Note: the PDK is modified. The flow below ran on IHP SG13G2 with a modified .lib file, in which the cells' delays, pin capacitances and power were randomly rescaled. The results are therefore not those of the original IHP SG13G2. The other PDK files (.lef, .gds, wire RC) are unchanged.

===== src/rtl/idx_bit_tracker_if.sv =====
// Bus between a driver and idx_bit_tracker: write port, clear/scan
// commands, tracked vector status and the scan report stream.
interface idx_bit_tracker_if #(
    parameter int IDX_W = 2
);
    localparam int DEPTH = 2 ** IDX_W;

    logic             wr_valid;
    logic [IDX_W-1:0] wr_idx;
    logic             wr_bit;
    logic             wr_ready;
    logic             clr_req;
    logic             scan_start;
    logic [DEPTH-1:0] vec;
    logic [IDX_W:0]   pop_cnt;
    logic             last_class;
    logic             busy;
    logic             scan_valid;
    logic [IDX_W-1:0] scan_idx;
    logic             scan_done;

    modport master (
        output wr_valid, wr_idx, wr_bit, clr_req, scan_start,
        input  wr_ready, vec, pop_cnt, last_class, busy,
        input  scan_valid, scan_idx, scan_done
    );

    modport slave (
        input  wr_valid, wr_idx, wr_bit, clr_req, scan_start,
        output wr_ready, vec, pop_cnt, last_class, busy,
        output scan_valid, scan_idx, scan_done
    );
endinterface


===== src/rtl/idx_bit_tracker.sv =====
// Tracks a 2**IDX_W bit vector with a running popcount; supports single-bit
// writes, a one-bit-per-cycle sequential clear, and a one-bit-per-cycle scan.
module idx_bit_tracker #(
    parameter int IDX_W      = 2,
    parameter int CLASS_MODE = 0
) (
    input  logic                 clk_i,
    input  logic                 rst_i,
    idx_bit_tracker_if.slave     bus
);
    localparam int               DEPTH    = 2 ** IDX_W;
    localparam logic [IDX_W-1:0] PTR_LAST = '1;
    localparam logic [IDX_W-1:0] PTR_ONE  = {{(IDX_W-1){1'b0}}, 1'b1};
    localparam logic [IDX_W:0]   POP_ONE  = {{IDX_W{1'b0}}, 1'b1};
    localparam logic [IDX_W:0]   POP_MAX  = (IDX_W+1)'(DEPTH);

    typedef enum logic [1:0] {IDLE, CLEAR, SCAN} state_t;

    state_t           state_q, state_d;
    logic [IDX_W-1:0] ptr_q, ptr_d;
    logic [DEPTH-1:0] vec_q, vec_d;
    logic [IDX_W:0]   pop_q, pop_d;
    logic             cls_q, cls_d;
    logic             sv_q, sv_d;
    logic [IDX_W-1:0] sidx_q, sidx_d;
    logic             sdone_q, sdone_d;
    logic             wr_ready;
    logic             wr_fire;

    function automatic logic classify(input logic [IDX_W-1:0] idx);
        if (CLASS_MODE == 1)      return ^idx;
        else if (CLASS_MODE == 2) return idx[IDX_W-1];
        else                      return idx[0];
    endfunction

    assign wr_ready = (state_q == IDLE) && !bus.clr_req && !bus.scan_start;
    assign wr_fire  = bus.wr_valid && wr_ready;

    always_comb begin
        state_d = state_q;
        ptr_d   = ptr_q;
        vec_d   = vec_q;
        pop_d   = pop_q;
        cls_d   = cls_q;
        sv_d    = 1'b0;
        sidx_d  = sidx_q;
        sdone_d = 1'b0;
        case (state_q)
            IDLE: begin
                if (bus.clr_req) begin
                    state_d = CLEAR;
                    ptr_d   = '0;
                end else if (bus.scan_start) begin
                    state_d = SCAN;
                    ptr_d   = '0;
                end else if (wr_fire) begin
                    vec_d[bus.wr_idx] = bus.wr_bit;
                    cls_d             = classify(bus.wr_idx);
                    // Only a real 0<->1 transition moves the count; saturate as a guard.
                    if (bus.wr_bit && !vec_q[bus.wr_idx] && pop_q != POP_MAX)
                        pop_d = pop_q + POP_ONE;
                    else if (!bus.wr_bit && vec_q[bus.wr_idx] && pop_q != '0)
                        pop_d = pop_q - POP_ONE;
                end
            end
            CLEAR: begin
                vec_d[ptr_q] = 1'b0;
                if (vec_q[ptr_q] && pop_q != '0)
                    pop_d = pop_q - POP_ONE;
                ptr_d = ptr_q + PTR_ONE;
                if (ptr_q == PTR_LAST)
                    state_d = IDLE;
            end
            SCAN: begin
                if (vec_q[ptr_q]) begin
                    sv_d   = 1'b1;
                    sidx_d = ptr_q;
                end
                sdone_d = (ptr_q == PTR_LAST);
                ptr_d   = ptr_q + PTR_ONE;
                if (ptr_q == PTR_LAST)
                    state_d = IDLE;
            end
            default: state_d = IDLE;
        endcase
    end

    always_ff @(posedge clk_i) begin
        if (rst_i) begin
            state_q <= IDLE;
            ptr_q   <= '0;
            vec_q   <= '0;
            pop_q   <= '0;
            cls_q   <= 1'b0;
            sv_q    <= 1'b0;
            sidx_q  <= '0;
            sdone_q <= 1'b0;
        end else begin
            state_q <= state_d;
            ptr_q   <= ptr_d;
            vec_q   <= vec_d;
            pop_q   <= pop_d;
            cls_q   <= cls_d;
            sv_q    <= sv_d;
            sidx_q  <= sidx_d;
            sdone_q <= sdone_d;
        end
    end

    assign bus.wr_ready   = wr_ready;
    assign bus.vec        = vec_q;
    assign bus.pop_cnt    = pop_q;
    assign bus.last_class = cls_q;
    assign bus.busy       = (state_q != IDLE);
    assign bus.scan_valid = sv_q;
    assign bus.scan_idx   = sidx_q;
    assign bus.scan_done  = sdone_q;
endmodule


===== src/flat_wrapper.sv =====
// flat-port wrapper written by rule: the top's interface ports become plain ports
module idx_bit_tracker_flat 
#(
    parameter int IDX_W      = 2,
    parameter int CLASS_MODE = 0
)
  (clk_i, rst_i, bus_wr_valid, bus_wr_idx, bus_wr_bit, bus_clr_req, bus_scan_start, bus_wr_ready, bus_vec, bus_pop_cnt, bus_last_class, bus_busy, bus_scan_valid, bus_scan_idx, bus_scan_done);
  idx_bit_tracker_if #(.IDX_W(IDX_W)) bus_i ();
  input  logic clk_i;
  input  logic rst_i;
  input wire logic [$bits(bus_i.wr_valid)-1:0] bus_wr_valid;
  input wire logic [$bits(bus_i.wr_idx)-1:0] bus_wr_idx;
  input wire logic [$bits(bus_i.wr_bit)-1:0] bus_wr_bit;
  input wire logic [$bits(bus_i.clr_req)-1:0] bus_clr_req;
  input wire logic [$bits(bus_i.scan_start)-1:0] bus_scan_start;
  output wire logic [$bits(bus_i.wr_ready)-1:0] bus_wr_ready;
  output wire logic [$bits(bus_i.vec)-1:0] bus_vec;
  output wire logic [$bits(bus_i.pop_cnt)-1:0] bus_pop_cnt;
  output wire logic [$bits(bus_i.last_class)-1:0] bus_last_class;
  output wire logic [$bits(bus_i.busy)-1:0] bus_busy;
  output wire logic [$bits(bus_i.scan_valid)-1:0] bus_scan_valid;
  output wire logic [$bits(bus_i.scan_idx)-1:0] bus_scan_idx;
  output wire logic [$bits(bus_i.scan_done)-1:0] bus_scan_done;
  assign bus_i.wr_valid = bus_wr_valid;
  assign bus_i.wr_idx = bus_wr_idx;
  assign bus_i.wr_bit = bus_wr_bit;
  assign bus_i.clr_req = bus_clr_req;
  assign bus_i.scan_start = bus_scan_start;
  assign bus_wr_ready = bus_i.wr_ready;
  assign bus_vec = bus_i.vec;
  assign bus_pop_cnt = bus_i.pop_cnt;
  assign bus_last_class = bus_i.last_class;
  assign bus_busy = bus_i.busy;
  assign bus_scan_valid = bus_i.scan_valid;
  assign bus_scan_idx = bus_i.scan_idx;
  assign bus_scan_done = bus_i.scan_done;
  idx_bit_tracker #(.IDX_W(IDX_W), .CLASS_MODE(CLASS_MODE)) u_core (.clk_i(clk_i), .rst_i(rst_i), .bus(bus_i));
endmodule

===== config.mk =====
export PLATFORM = ihp-sg13g2
export DESIGN_NAME = idx_bit_tracker_flat
export DESIGN_NICKNAME = d
export VERILOG_FILES = /design/src/rtl/idx_bit_tracker_if.sv /design/src/rtl/idx_bit_tracker.sv /design/src/flat_wrapper.sv
export SDC_FILE = /design/constraint.sdc
export NUM_CORES = 1
export LEC_CHECK = 0
export ABC_CLOCK_PERIOD_IN_PS = 2100
export BUFFER_PORTS_ARGS = -buffer_cell sg13g2_buf_2
export CAP_MARGIN = 30
export CORE_MARGIN = 17
export CORE_UTILIZATION = 24
export CTS_CLUSTER_DIAMETER = 120
export CTS_CLUSTER_SIZE = 5
export DETAILED_ROUTE_END_ITERATION = 10
export HOLD_SLACK_MARGIN = 0.02
export LIB_FILES = /design/modified/sg13g2_stdcell_typ_1p20V_25C.lib
export PLACE_DENSITY_LB_ADDON = 0.3
export SLEW_MARGIN = 40
export SYNTH_ARGS = -nofsm -noshare
export SYNTH_HDL_FRONTEND = slang
export SYNTH_SLANG_ARGS = --single-unit

===== constraint.sdc =====
create_clock -name clk_i -period 2.1 [get_ports clk_i]
set_clock_uncertainty 0.15 [all_clocks]
set_input_delay 0.105 -clock clk_i [delete_from_list [all_inputs] [get_ports clk_i]]
set_output_delay 0.105 -clock clk_i [all_outputs]
set_load 0.02 [all_outputs]

===== ihp-sg13g2_excerpts/config.mk =====
# From ihp-sg13g2/config.mk (excerpt)
# A value set with ?= is a default, which the design's own settings replace.
export DONT_USE_CELLS += \
sg13g2_lgcp_1 \
sg13g2_sighold \
sg13g2_slgcp_1 \
sg13g2_dfrbp_2
export IO_PLACER_V ?= Metal2
export IO_PLACER_H ?= Metal3
export MIN_ROUTING_LAYER    ?= Metal2
export MAX_ROUTING_LAYER    ?= Metal5

===== ihp-sg13g2_excerpts/tech.lef =====
# From ihp-sg13g2/lef/sg13g2_tech.lef (excerpt)
LAYER Metal2
  TYPE ROUTING ;
  DIRECTION VERTICAL ;
  PITCH 0.48 ;
  WIDTH 0.20 ;
END Metal2
LAYER Metal3
  TYPE ROUTING ;
  DIRECTION HORIZONTAL ;
  PITCH 0.42 ;
  WIDTH 0.20 ;
END Metal3
LAYER Metal4
  TYPE ROUTING ;
  DIRECTION VERTICAL ;
  PITCH 0.48 ;
  WIDTH 0.20 ;
END Metal4
LAYER Metal5
  TYPE ROUTING ;
  DIRECTION HORIZONTAL ;
  PITCH 0.42 ;
  WIDTH 0.20 ;
END Metal5
# From ihp-sg13g2/lef/sg13g2_stdcell.lef (excerpt)
SITE CoreSite
  CLASS CORE ;
  SIZE 0.48 BY 3.78 ;
END CoreSite

===== ihp-sg13g2_excerpts/setRC.tcl =====
# From ihp-sg13g2/setRC.tcl (excerpt)
# kohm/um and pF/um, for estimates until the routed wires are extracted.
set_layer_rc -layer Metal2 -resistance 2.53519E-03 -capacitance 1.69121E-04
set_layer_rc -layer Metal3 -resistance 1.54329E-03 -capacitance 1.82832E-04
set_layer_rc -layer Metal4 -resistance 6.31424E-04 -capacitance 1.66454E-04
set_layer_rc -layer Metal5 -resistance 6.84051E-04 -capacitance 8.57431E-05
set_wire_rc -signal -resistance 2.07259E-03 -capacitance 1.73072E-04
set_wire_rc -clock -resistance 2.48603E-03 -capacitance 1.44812E-04

===== ihp-sg13g2_excerpts/modified/cells.lib =====
/* modified .lib: these are not the original PDK's values */
/* An excerpt, not the whole library; the values are the modified ones that the flow read. It holds,
   for a selection of cell families, the type with the most total area after synthesis of run 1. It
   also covers part of the worst setup path after layout of run 1. Delay tables are given for some
   arcs of that path, cut to the rows and columns near its slews and loads. Further tables are
   examples, with their first few index points only. Everything else is left out. */
/* /design/modified/sg13g2_stdcell_typ_1p20V_25C.lib (modified) */
library (sg13g2_stdcell_typ_1p20V_25C) {
  delay_model : table_lookup;
  capacitive_load_unit (1,pf);
  leakage_power_unit : "1pW";
  time_unit : "1ns";
  voltage_unit : "1V";
  nom_voltage : 1.2;
  power_lut_template (POWER_7x7ds1) {
    variable_1 : input_transition_time;
    variable_2 : total_output_net_capacitance;
  }
  lu_table_template (TIMING_DELAY_7x7ds1) {
    variable_1 : input_net_transition;
    variable_2 : total_output_net_capacitance;
  }
  power_lut_template (passive_POWER_7x1ds1) {
    variable_1 : input_transition_time;
  }
  cell (sg13g2_a21oi_1) {
    area : 9.072;
    cell_leakage_power : 88.1473;
    pin (Y) {
      direction : "output";
      function : "!((A1*A2)+B1)";
      timing () {
        related_pin : "A1";
        timing_sense : negative_unate;
        timing_type : combinational;
        cell_fall (TIMING_DELAY_7x7ds1) {
          index_1 ("0.174, 0.3294");
          index_2 ("0.001, 0.0234");
          values ( \
            "0.112058, 0.275074", \
            "0.144641, 0.35056" \
          );
        }
      }
      internal_power () {
        related_pin : "B1";
        rise_power (POWER_7x7ds1) {
          index_1 ("0.0186, 0.0966, 0.174");
          index_2 ("0.001, 0.0234, 0.039");
          values ( \
            "0.00187406, 0.00224798, 0.00221348", \
            "0.00182439, 0.00204001, 0.00208015", \
            "0.00195308, 0.00197604, 0.00202576" \
          );
        }
      }
    }
    pin (A1) {
      direction : "input";
      capacitance : 0.0044606;
    }
    pin (A2) {
      direction : "input";
      capacitance : 0.00451325;
    }
    pin (B1) {
      direction : "input";
      capacitance : 0.00425987;
    }
  }
  cell (sg13g2_and2_1) {
    area : 9.072;
    cell_leakage_power : 100.455;
    pin (X) {
      direction : "output";
      function : "(A*B)";
    }
    pin (A) {
      direction : "input";
      capacitance : 0.00350873;
    }
    pin (B) {
      direction : "input";
      capacitance : 0.00349985;
    }
  }
  cell (sg13g2_and3_1) {
    area : 12.7008;
    pin (X) {
      direction : "output";
      function : "(A*B*C)";
      timing () {
        related_pin : "C";
        timing_sense : positive_unate;
        timing_type : combinational;
        cell_fall (TIMING_DELAY_7x7ds1) {
          index_1 ("0.0966, 0.174");
          index_2 ("0.001, 0.0234");
          values ( \
            "0.20874, 0.32398", \
            "0.259324, 0.377229" \
          );
        }
      }
    }
    pin (A) {
      direction : "input";
      capacitance : 0.00349929;
    }
    pin (B) {
      direction : "input";
      capacitance : 0.00346989;
    }
    pin (C) {
      direction : "input";
      capacitance : 0.00348102;
    }
  }
  cell (sg13g2_buf_1) {
    area : 7.2576;
    cell_leakage_power : 82.7377;
    pin (X) {
      direction : "output";
      function : "A";
      timing () {
        related_pin : "A";
        timing_sense : positive_unate;
        timing_type : combinational;
        cell_rise (TIMING_DELAY_7x7ds1) {
          index_1 ("0.0186, 0.0966, 0.174");
          index_2 ("0.001, 0.0234, 0.039");
          values ( \
            "0.055665, 0.129153, 0.177958", \
            "0.0929312, 0.167135, 0.21602", \
            "0.116243, 0.191272, 0.240064" \
          );
        }
      }
    }
    pin (A) {
      direction : "input";
      capacitance : 0.00344035;
    }
  }
  cell (sg13g2_dfrbpq_1) {
    area : 48.9888;
    cell_leakage_power : 239.943;
    pin (Q) {
      direction : "output";
      function : "IQ";
      timing () {
        related_pin : "CLK";
        timing_sense : non_unate;
        timing_type : rising_edge;
        cell_fall (TIMING_DELAY_7x7ds1) {
          index_1 ("0.0186, 0.0966, 0.174");
          index_2 ("0.0234, 0.039");
          values ( \
            "0.294856, 0.343661", \
            "0.348063, 0.39706", \
            "0.383671, 0.432615" \
          );
        }
      }
    }
    pin (CLK) {
      direction : "input";
      capacitance : 0.00382216;
      internal_power () {
        rise_power (passive_POWER_7x1ds1) {
          index_1 ("0.0186, 0.0966, 0.174");
          values ( \
            "0.0130352, 0.0125794, 0.0126105" \
          );
        }
      }
    }
    pin (D) {
      direction : "input";
      capacitance : 0.00195908;
    }
    pin (RESET_B) {
      direction : "input";
      capacitance : 0.00701959;
    }
    ff (IQ,IQN) {
      clear : "RESET_B'";
      clocked_on : "CLK";
      next_state : "D";
    }
  }
  cell (sg13g2_inv_1) {
    area : 5.4432;
    cell_leakage_power : 43.4722;
    pin (Y) {
      direction : "output";
      function : "!(A)";
      timing () {
        related_pin : "A";
        timing_sense : negative_unate;
        timing_type : combinational;
        cell_rise (TIMING_DELAY_7x7ds1) {
          index_1 ("0.0186, 0.0966, 0.174");
          index_2 ("0.001, 0.0234");
          values ( \
            "0.0347543, 0.143476", \
            "0.0673184, 0.215271", \
            "0.0835862, 0.272141" \
          );
        }
      }
    }
    pin (A) {
      direction : "input";
      capacitance : 0.0031542;
    }
  }
  cell (sg13g2_mux4_1) {
    area : 38.1024;
    cell_leakage_power : 274.335;
    pin (X) {
      direction : "output";
      function : "(A0*(!S0*!S1))+(A1*(S0*!S1))+(A2*(!S0*S1))+(A3*(S0*S1))";
      timing () {
        related_pin : "A1";
        timing_sense : positive_unate;
        timing_type : combinational;
        cell_fall (TIMING_DELAY_7x7ds1) {
          index_1 ("0.0186, 0.0966, 0.174");
          index_2 ("0.001, 0.0234");
          values ( \
            "0.186052, 0.27752", \
            "0.221186, 0.312732", \
            "0.249196, 0.341414" \
          );
        }
      }
    }
    pin (A0) {
      direction : "input";
      capacitance : 0.00381189;
    }
    pin (A1) {
      direction : "input";
      capacitance : 0.00378084;
    }
    pin (A2) {
      direction : "input";
      capacitance : 0.00381004;
    }
    pin (A3) {
      direction : "input";
      capacitance : 0.00389465;
    }
    pin (S0) {
      direction : "input";
      capacitance : 0.0113008;
    }
    pin (S1) {
      direction : "input";
      capacitance : 0.00687473;
    }
  }
  cell (sg13g2_nand2_1) {
    area : 7.2576;
    cell_leakage_power : 50.3723;
    pin (Y) {
      direction : "output";
      function : "!(A*B)";
      timing () {
        related_pin : "A";
        timing_sense : negative_unate;
        timing_type : combinational;
        cell_rise (TIMING_DELAY_7x7ds1) {
          index_1 ("0.0186, 0.0966, 0.174");
          index_2 ("0.001, 0.0234");
          values ( \
            "0.0245354, 0.0938091", \
            "0.047202, 0.139874", \
            "0.0585136, 0.176373" \
          );
        }
      }
    }
    pin (A) {
      direction : "input";
      capacitance : 0.00328996;
    }
    pin (B) {
      direction : "input";
      capacitance : 0.00339506;
    }
  }
  cell (sg13g2_nor2_1) {
    area : 7.2576;
    cell_leakage_power : 37.3156;
    pin (Y) {
      direction : "output";
      function : "!(A+B)";
      timing () {
        related_pin : "A";
        timing_sense : negative_unate;
        timing_type : combinational;
        cell_rise (TIMING_DELAY_7x7ds1) {
          index_1 ("0.0186, 0.0966");
          index_2 ("0.001, 0.0234, 0.039");
          values ( \
            "0.0469816, 0.193667, 0.29422", \
            "0.0734839, 0.228525, 0.329416" \
          );
        }
      }
      internal_power () {
        related_pin : "B";
        rise_power (POWER_7x7ds1) {
          index_1 ("0.0186, 0.0966, 0.174");
          index_2 ("0.001, 0.0234");
          values ( \
            "0.00225438, 0.00267604", \
            "0.00217019, 0.00242041", \
            "0.00232571, 0.00239808" \
          );
        }
      }
    }
    pin (A) {
      direction : "input";
      capacitance : 0.00367922;
    }
    pin (B) {
      direction : "input";
      capacitance : 0.00353206;
    }
  }
  cell (sg13g2_o21ai_1) {
    area : 9.072;
    cell_leakage_power : 97.5128;
    pin (Y) {
      direction : "output";
      function : "!((A1+A2)*B1)";
      timing () {
        related_pin : "A2";
        timing_sense : negative_unate;
        timing_type : combinational;
        cell_rise (TIMING_DELAY_7x7ds1) {
          index_1 ("0.0966, 0.174");
          index_2 ("0.001, 0.0234");
          values ( \
            "0.167005, 0.478785", \
            "0.20623, 0.54491" \
          );
        }
      }
    }
    pin (A1) {
      direction : "input";
      capacitance : 0.00384357;
    }
    pin (A2) {
      direction : "input";
      capacitance : 0.00380828;
    }
    pin (B1) {
      direction : "input";
      capacitance : 0.00365898;
    }
  }
  cell (sg13g2_or4_1) {
    area : 14.5152;
    cell_leakage_power : 71.9832;
    pin (X) {
      direction : "output";
      function : "(A+B+C+D)";
      timing () {
        related_pin : "D";
        timing_sense : positive_unate;
        timing_type : combinational;
        cell_fall (TIMING_DELAY_7x7ds1) {
          index_1 ("0.0186, 0.0966");
          index_2 ("0.001, 0.0234");
          values ( \
            "0.205447, 0.332061", \
            "0.243201, 0.370332" \
          );
        }
      }
    }
    pin (A) {
      direction : "input";
      capacitance : 0.00320893;
    }
    pin (B) {
      direction : "input";
      capacitance : 0.00309647;
    }
    pin (C) {
      direction : "input";
      capacitance : 0.00305584;
    }
    pin (D) {
      direction : "input";
      capacitance : 0.00295404;
    }
  }
  cell (sg13g2_tiehi) {
    area : 7.2576;
    cell_leakage_power : 39.4849;
    pin (L_HI) {
      direction : "output";
      function : "1";
    }
  }
}

The following results are with the modified .lib, not the original.
* Use of the excerpt's cells after synthesis of run 1
** Cells by type
- dfrbpq_1 :: count 16, total area 783.8 µm²
- a21oi_1 :: count 13, total area 117.9 µm²
- nor2_1 :: count 15, total area 108.9 µm²
- mux4_1 :: count 2, total area 76.2 µm²
- inv_1 :: count 9, total area 49.0 µm²
- o21ai_1 :: count 5, total area 45.4 µm²
- nand2_1 :: count 6, total area 43.5 µm²
- or4_1 :: count 2, total area 29.0 µm²
- and2_1 :: count 2, total area 18.1 µm²
- buf_1 :: count 2, total area 14.5 µm²
- and3_1 :: count 1, total area 12.7 µm²
- tiehi :: count 1, total area 7.3 µm²
- other types (17) :: count 48, total area 540.5 µm²
- total :: count 122, total area 1846.9 µm²

* Worst setup path after layout of run 1, arc by arc
Loads are pin plus wire capacitance. Wire resistance can move a delay away from a plain table lookup.
** Launch
- Path kind :: flip-flop to flip-flop
- Clock arrival at the launching flip-flop :: 0.2248 ns
** Arc by arc
- dfrbpq_1 :: timing arc CLK -> Q, edge in and out rise -> fall, wire delay to the input 0.0000 ns, input transition 0.0437 ns, output load 0.0271 pF, arc delay 0.3233 ns
- mux4_1 :: timing arc A1 -> X, edge in and out fall -> fall, wire delay to the input 0.0004 ns, input transition 0.1250 ns, output load 0.0224 pF, arc delay 0.3188 ns
- and3_1 :: timing arc C -> X, edge in and out fall -> fall, wire delay to the input 0.0003 ns, input transition 0.1179 ns, output load 0.0076 pF, arc delay 0.2566 ns
- or4_1 :: timing arc D -> X, edge in and out fall -> fall, wire delay to the input 0.0000 ns, input transition 0.0704 ns, output load 0.0142 pF, arc delay 0.3056 ns
- o21ai_1 :: timing arc A2 -> Y, edge in and out fall -> rise, wire delay to the input 0.0001 ns, input transition 0.1141 ns, output load 0.0050 pF, arc delay 0.2329 ns
- a21oi_1 :: timing arc A1 -> Y, edge in and out rise -> fall, wire delay to the input 0.0000 ns, input transition 0.1873 ns, output load 0.0026 pF, arc delay 0.1265 ns
** At the end point
- Arrival time :: 1.7894 ns
- Data required time :: 1.9928 ns
- Setup slack :: 0.2033 ns

The following results are with the modified .lib, not the original.
==> results.yml, run 1 <==
clock_network:
  cts_tree: "done"
  clkSinkCount: 16
  clk_pin_slew_ns: 0.05
  cts-htree-levels: 2
  maximum_count_of_clock_buffers_along_a_single_path: 2
  cts_buffers: 5
  postCtsSetupBuffers: 0
  ctsResizeCount: 0
  cts_root_buf: "sg13g2_buf_4"
  clock_latency_of_the_later_clocked_register_in_the_worst_skew_pair_ns: 0.23
synthesis:
  synth_area_leader_cell: "sg13g2_dfrbpq_1"
  ys.flop_type: "sg13g2_dfrbpq_1"
  synthesis.instances: 122
  synthMostInstantiatedCell: "sg13g2_dfrbpq_1"
  synthesis.area_um2: 1850
  netlist.area_leader.share_pct: 42.4
  synth_seq_area_share_pct: 42.4
  yosys.cell_types.count: 29
  netlist_top_cells_area: "sg13g2_dfrbpq_1 42%, sg13g2_a21oi_1 6.4%, sg13g2_nor2_1 5.9%"
  synth.avg_cell_area_um2: 15.1
  ys_warn_count: 1
  synth_seq_cells: 16
  yosys-top-cells-count: "16 x sg13g2_dfrbpq_1, 15 x sg13g2_nor2_1, 13 x sg13g2_a21oi_1"
final_layout:
  layout.cell_area.non_filler_um2: 2330
  proportion_of_layout_cells_with_a_drive_suffix_above_1_pct: 17.2
  finalNonFillerCells: 174
  syn_to_final_growth_pct: 26.3
  antenna_cells_inserted: 0
  final_util_pct: 32.1
  net_count_reported_at_finish: 184
pwr:
  report.power.total_uw: 839
  total_leakage_power_nw: 210
  p_per_area_nw_per_um2: 360
  vdd_drop_max_v: 0.00294
sta:
  tightestPinTransition_ns: 0.316
  finalHoldViolCount: 0
  grt_setup_unrepaired: "false"
  fin_setup_tns_ns: 0
  pins_over_their_fanout_limit: 0
  worst_slack_ns: 0.203
  max_clock_freq_ghz: 0.527
  layout_worst_path_cycle_share_pct: 90.3
  whs_ns: 0.0487
  fin_max_slew_vios: 0
  worst_slew_margin_rel_pct: 87.4
  final-setup-viol-count: 0
  fin_crit_ns: 1.90
status:
  run_status: "finished, final reports clean"
global_routing:
  grt_max_degree: 9
  grt_overflow: 0
  grtUsageTotal_pct: 3.80
  global_route_wire_length_before_repair_um: 6020
  antenna_found_initial: 0
  grt_pass1_vias: 1028
min_path:
  hold_depth: 3
  worst_hold_path_startpoint: "bus_clr_req"
  min_delay_worst_endpoint: "u_core.state_q[0]$_SDFFE_PP0P_"
  min_path_type: "in -> reg"
placement:
  dpl.hpwl_um: 3030
  post-place-ws_ns: 0.227
  detailed_place.area_um2: 2200
  placedCellCount: 165
  placement.io_buffers: 21
  routabilityCongestion: 0.485
critical_path:
  reg2reg_setup_slack_ns: 0.20
  r2r_cells: 5
  critical_path_arrival_ns: 1.79
  timing.critical_path.fanout_max: 5
  worstSetupStartpointType: "register"
  crit_required_ns: 1.99
  slowest_delay_ns: 0.32
  end_of_the_worst_register_to_register_path: "u_core.bus.pop_cnt[0]$_SDFFE_PP0P_"
  critical-path-slowest-cell: "sg13g2_dfrbpq_1"
  worst-setup-path-type: "reg -> reg"
  timing.rr.start: "u_core.bus.vec[2]$_SDFFE_PP0P_"
  timing.critical_path.cells: "mux4_1 > and3_1 > or4_1 > o21ai_1 > a21oi_1"
  crit_path_end_kind: "register"
run:
  max_cap_violations: 0
routing:
  dr.first_iter.drc_count: 58
  vias_per_cell: 5.98
  drcViolationCount: 0
  ant_nets: 0
  detail_route.first_pass.iterations: 4
  drt-wirelength-per-cell_um: 21.4
  final_routed_wirelength_across_all_metal_layers_um: 3720
  routed-via-count: 1040
floorplan:
  floorplan.tapcells: 0
  placementRows: 22
  fp.dieH_um: 122
  starting_density_pct: 25.4
  core-area_um2: 7260
  floorplan.die.width_um: 122
  design.portCount: 22
  design.die.area_um2: 14800
==> critical path: cells and delay by family, from the launching register on <==
family,cells,cell delay (ns)
simple gates,2,0.57
compound gates,2,0.36
flops,1,0.32
mux,1,0.32
==> metal layers <==
metal / wire [um] / up-vias / global-route usage, %
Metal1: - / 550 / -
Metal2: 1820 / 474 / 8.46
Metal3: 1860 / 16 / 6.89
Metal4: 50 / 0 / 0
Metal5: 0 / - / 0
==> cell usage in the layout (no fill, tap or decap) <==
| cell type | synthesis | final |
|---|---|---|
| sg13g2_a221oi_1 | 2 | 2 |
| sg13g2_dlygate4sd3_1 | 0 | 4 |
| sg13g2_or3_1 | 2 | 2 |
| sg13g2_buf_2 | 1 | 21 |
| sg13g2_mux4_1 | 2 | 2 |
| sg13g2_nand3b_1 | 2 | 2 |
| sg13g2_or4_2 | 1 | 1 |
| sg13g2_nor4_2 | 1 | 1 |
| sg13g2_nor3_1 | 9 | 9 |
| sg13g2_nor2b_2 | 1 | 1 |
| sg13g2_buf_1 | 2 | 10 |
| sg13g2_buf_4 | 0 | 5 |
| sg13g2_a22oi_1 | 4 | 4 |
| sg13g2_or3_2 | 1 | 1 |
| sg13g2_and3_1 | 1 | 1 |
| sg13g2_nor2b_1 | 2 | 2 |
| sg13g2_nand3_1 | 3 | 3 |
| sg13g2_nor2_1 | 15 | 15 |
| sg13g2_inv_1 | 9 | 9 |
| sg13g2_mux2_1 | 3 | 3 |
| sg13g2_nor4_1 | 7 | 7 |
| sg13g2_or4_1 | 2 | 2 |
| sg13g2_or2_1 | 3 | 3 |
| sg13g2_nand4_1 | 2 | 2 |
| sg13g2_and2_1 | 2 | 2 |
| sg13g2_nand2_1 | 6 | 6 |
| sg13g2_a21oi_1 | 13 | 13 |
| sg13g2_o21ai_1 | 5 | 5 |
| sg13g2_nand2b_1 | 4 | 4 |
| sg13g2_dfrbpq_1 | 16 | 16 |
| sg13g2_tiehi | 1 | 16 |
==> cell families (layout without fill, tap and decap cells) <==
group / Yosys count / after routing / share of synthesized area [%]
AOI/OAI and AO/OA: 24 / 24 / 12.8
buffers and inverters: 12 / 49 / 3.93
DFF: 16 / 16 / 42.4
muxes: 5 / 5 / 7.07
other: 1 / 16 / 0.393
and+or+nand+nor: 64 / 64 / 33.4
==> timing repair <==
item                                    CTS  global route
endpoints found under the setup margin    0             0
hold buffers                              4             0
endpoints found under the hold margin     6             0
==> report_power, final <==
group	internal, mW	switching, mW
Clock	0.0935	0.0866
Combinational	0.0551	0.0870
Sequential	0.506	0.0107
Total	0.655	0.184
==> sequential cells by signal, summed over array words and instances, names as in the netlist <==
signal and count:
u_core.bus.last_class 1, u_core.bus.scan_valid 1, u_core.bus.pop_cnt 3, u_core.ptr_q 2
u_core.bus.vec 4, u_core.bus.scan_idx 2, u_core.state_q 2, u_core.bus.scan_done 1
==> final cells by class <==
type | instances | area [um^2]
sequential | 16 | 784
multi-input combinational | 93 | 983
clock buffer | 5 | 72.6
tie | 16 | 116
fill | 509 | 4930
inverter | 9 | 49.0
timing repair buffer | 35 | 328
==> how the worst max path moves through the flow <==
stage / startpoint / end / depth (start not counted)
2_1_floorplan: u_core.state_q[1]$_SDFFE_PP0P_ / u_core.bus.pop_cnt[0]$_SDFFE_PP0P_ / 6
3_3_place_gp: u_core.bus.vec[2]$_SDFFE_PP0P_ / u_core.bus.pop_cnt[0]$_SDFFE_PP0P_ / 5
3_5_place_dp: u_core.bus.vec[2]$_SDFFE_PP0P_ / u_core.bus.pop_cnt[0]$_SDFFE_PP0P_ / 5
4_1_cts: u_core.bus.vec[2]$_SDFFE_PP0P_ / u_core.bus.pop_cnt[0]$_SDFFE_PP0P_ / 5
5_1_grt: u_core.bus.pop_cnt[1]$_SDFFE_PP0P_ / u_core.bus.pop_cnt[2]$_SDFFE_PP0P_ / 5
6_report: u_core.bus.vec[2]$_SDFFE_PP0P_ / u_core.bus.pop_cnt[0]$_SDFFE_PP0P_ / 5
Power figures use the tool's default switching activity.
==> run 2: changes to the inputs <==
- RECOVER_POWER: unset -> 25
The following results are with the modified .lib, not the original.
==> run 2 against run 1 <==
Net effect:
- setup slack got worse by 0.0018 ns
- clock power is essentially flat
- non-clock buffer count stayed put
- core utilization down 0.17 points
- via count shrank 1.3%
- largest cell class unchanged
- first-iteration DRC count increased by 10%
- worst hold slack about the same
- combinational power hardly changed
- sequential share of layout area rose by 0.18 points
- power about the same
- critical endpoint unchanged
- highest routed layer unchanged
==> results.yml, run 2 (synthesized netlist as in run 1, its figures left out) <==
global_routing:
  grt_max_degree: 9
  global_route_wire_length_before_repair_um: 6020
  grtUsageTotal_pct: 3.80
  antenna_found_initial: 0
  grt_overflow: 0
  grt_pass1_vias: 1028
routing:
  drt-wirelength-per-cell_um: 21.5
  final_routed_wirelength_across_all_metal_layers_um: 3750
  vias_per_cell: 5.90
  drcViolationCount: 0
  dr.first_iter.drc_count: 64
  detail_route.first_pass.iterations: 4
  routed-via-count: 1027
  ant_nets: 0
sta:
  whs_ns: 0.0488
  layout_worst_path_cycle_share_pct: 90.4
  max_clock_freq_ghz: 0.527
  fin_crit_ns: 1.90
  tightestPinTransition_ns: 0.308
  worst_slew_margin_rel_pct: 87.7
  fin_setup_tns_ns: 0
  final-setup-viol-count: 0
  pins_over_their_fanout_limit: 0
  finalHoldViolCount: 0
  fin_max_slew_vios: 0
  grt_setup_unrepaired: "false"
critical_path:
  crit_path_end_kind: "register"
  slowest_delay_ns: 0.32
  worstSetupStartpointType: "register"
  critical-path-slowest-cell: "sg13g2_dfrbpq_1"
  worst-setup-path-type: "reg -> reg"
  timing.critical_path.fanout_max: 5
  crit_required_ns: 1.99
  timing.critical_path.cells: "mux4_1 > and3_1 > or4_1 > o21ai_1 > a21oi_1"
  critical_path_arrival_ns: 1.79
placement:
  detailed_place.area_um2: 2200
  dpl.hpwl_um: 3030
  routabilityCongestion: 0.485
  placement.io_buffers: 21
clock_network:
  clk_pin_slew_ns: 0.04
  cts_tree: "done"
  cts_buffers: 5
  cts_root_buf: "sg13g2_buf_4"
  clock_latency_of_the_later_clocked_register_in_the_worst_skew_pair_ns: 0.23
  cts-htree-levels: 2
  ctsResizeCount: 0
  clkSinkCount: 16
  maximum_count_of_clock_buffers_along_a_single_path: 2
floorplan:
  core-area_um2: 7260
  starting_density_pct: 25.4
  placementRows: 22
  design.die.area_um2: 14800
  floorplan.tapcells: 0
  fp.dieH_um: 122
  design.portCount: 22
  floorplan.die.width_um: 122
run:
  max_cap_violations: 0
final_layout:
  antenna_cells_inserted: 0
  mostFrequentLayoutCells: "17 x sg13g2_buf_1, 16 x sg13g2_dfrbpq_1, 16 x sg13g2_tiehi"
  largest_register_ff_count: 4
  layout.cell_area.non_filler_um2: 2320
  layout.cells.most_common: "sg13g2_buf_1"
  nFillCells: 509
  proportion_of_layout_cells_with_a_drive_suffix_above_1_pct: 13.2
  syn_to_final_growth_pct: 25.6
  net_count_reported_at_finish: 184
min_path:
  min_path_type: "in -> reg"
pwr:
  p_per_area_nw_per_um2: 361
  vdd_drop_max_v: 0.00296
  total_leakage_power_nw: 210
status:
  run_status: "finished, final reports clean"
run 2: cell types whose count changed in the layout (fill, tap and decap cells not counted):
cell          delta
sg13g2_buf_1     +7
sg13g2_buf_2     -7
run 2: final cells by class:
class / instances / area, um^2 / share of cell area (%)
repair buffers: 35 / 316 / 13.6
flip-flops and latches: 16 / 784 / 33.8
inverters: 9 / 49.0 / 2.11
multi-input cells: 93 / 983 / 42.4
tie cells: 16 / 116 / 5.00
clock buffers: 5 / 72.6 / 3.13
run 2: per-layer routing:
metal / track usage (%) / wire length (um) / vias up
Metal1: - / - / 549
Metal2: 8.46 / 1860 / 461
Metal3: 6.89 / 1840 / 17
Metal4: 0 / 47 / 0
Metal5: 0 / 0 / -
run 2: path summary, 6_finish.rpt:
kind	startpoint	end	slack (ns)	depth (start not counted)
worst max-delay path	u_core.bus.vec[2]$_SDFFE_PP0P_	u_core.bus.pop_cnt[0]$_SDFFE_PP0P_	0.20	5
worst min register to register	u_core.bus.last_class$_SDFFE_PP0P_	u_core.bus.last_class$_SDFFE_PP0P_	0.29	2
worst max register to register	u_core.bus.vec[2]$_SDFFE_PP0P_	u_core.bus.pop_cnt[0]$_SDFFE_PP0P_	0.20	5
worst min-delay path	bus_clr_req	u_core.state_q[0]$_SDFFE_PP0P_	0.05	3
run 2: worst max-delay path, delay by kind of cell, from the launching register on:
family | cells | cell delay (ns)
AO/OA/AOI/OAI | 2 | 0.36
flip-flops | 1 | 0.32
multiplexers | 1 | 0.32
AND/OR/NAND/NOR | 2 | 0.57
run 2: power by group:
part	internal, mW	switching [mW]
Clock	0.0935	0.0863
Combinational	0.0546	0.0870
Sequential	0.506	0.0108
Total	0.654	0.184
run 2: metrics by stage:
stage | total power, mW | setup WS (ns) | instances | utilization (%)
final | 0.839 | 0.202 | 174 | 31.9
after global placement | 0.660 | 0.253 | 165 | 30.2
after CTS | 0.846 | 0.215 | 174 | 32.1
after global routing | 0.877 | 0.108 | 174 | 31.9
after floorplan | 0.615 | 0.265 | 137 | -
after detailed placement | 0.660 | 0.227 | 165 | 30.2
run 2: timing repair:
item                                   CTS  global route
hold buffers                             4             0
setup endpoints to repair                0             0
endpoints found under the hold margin    6             0
setup buffers                            0             0
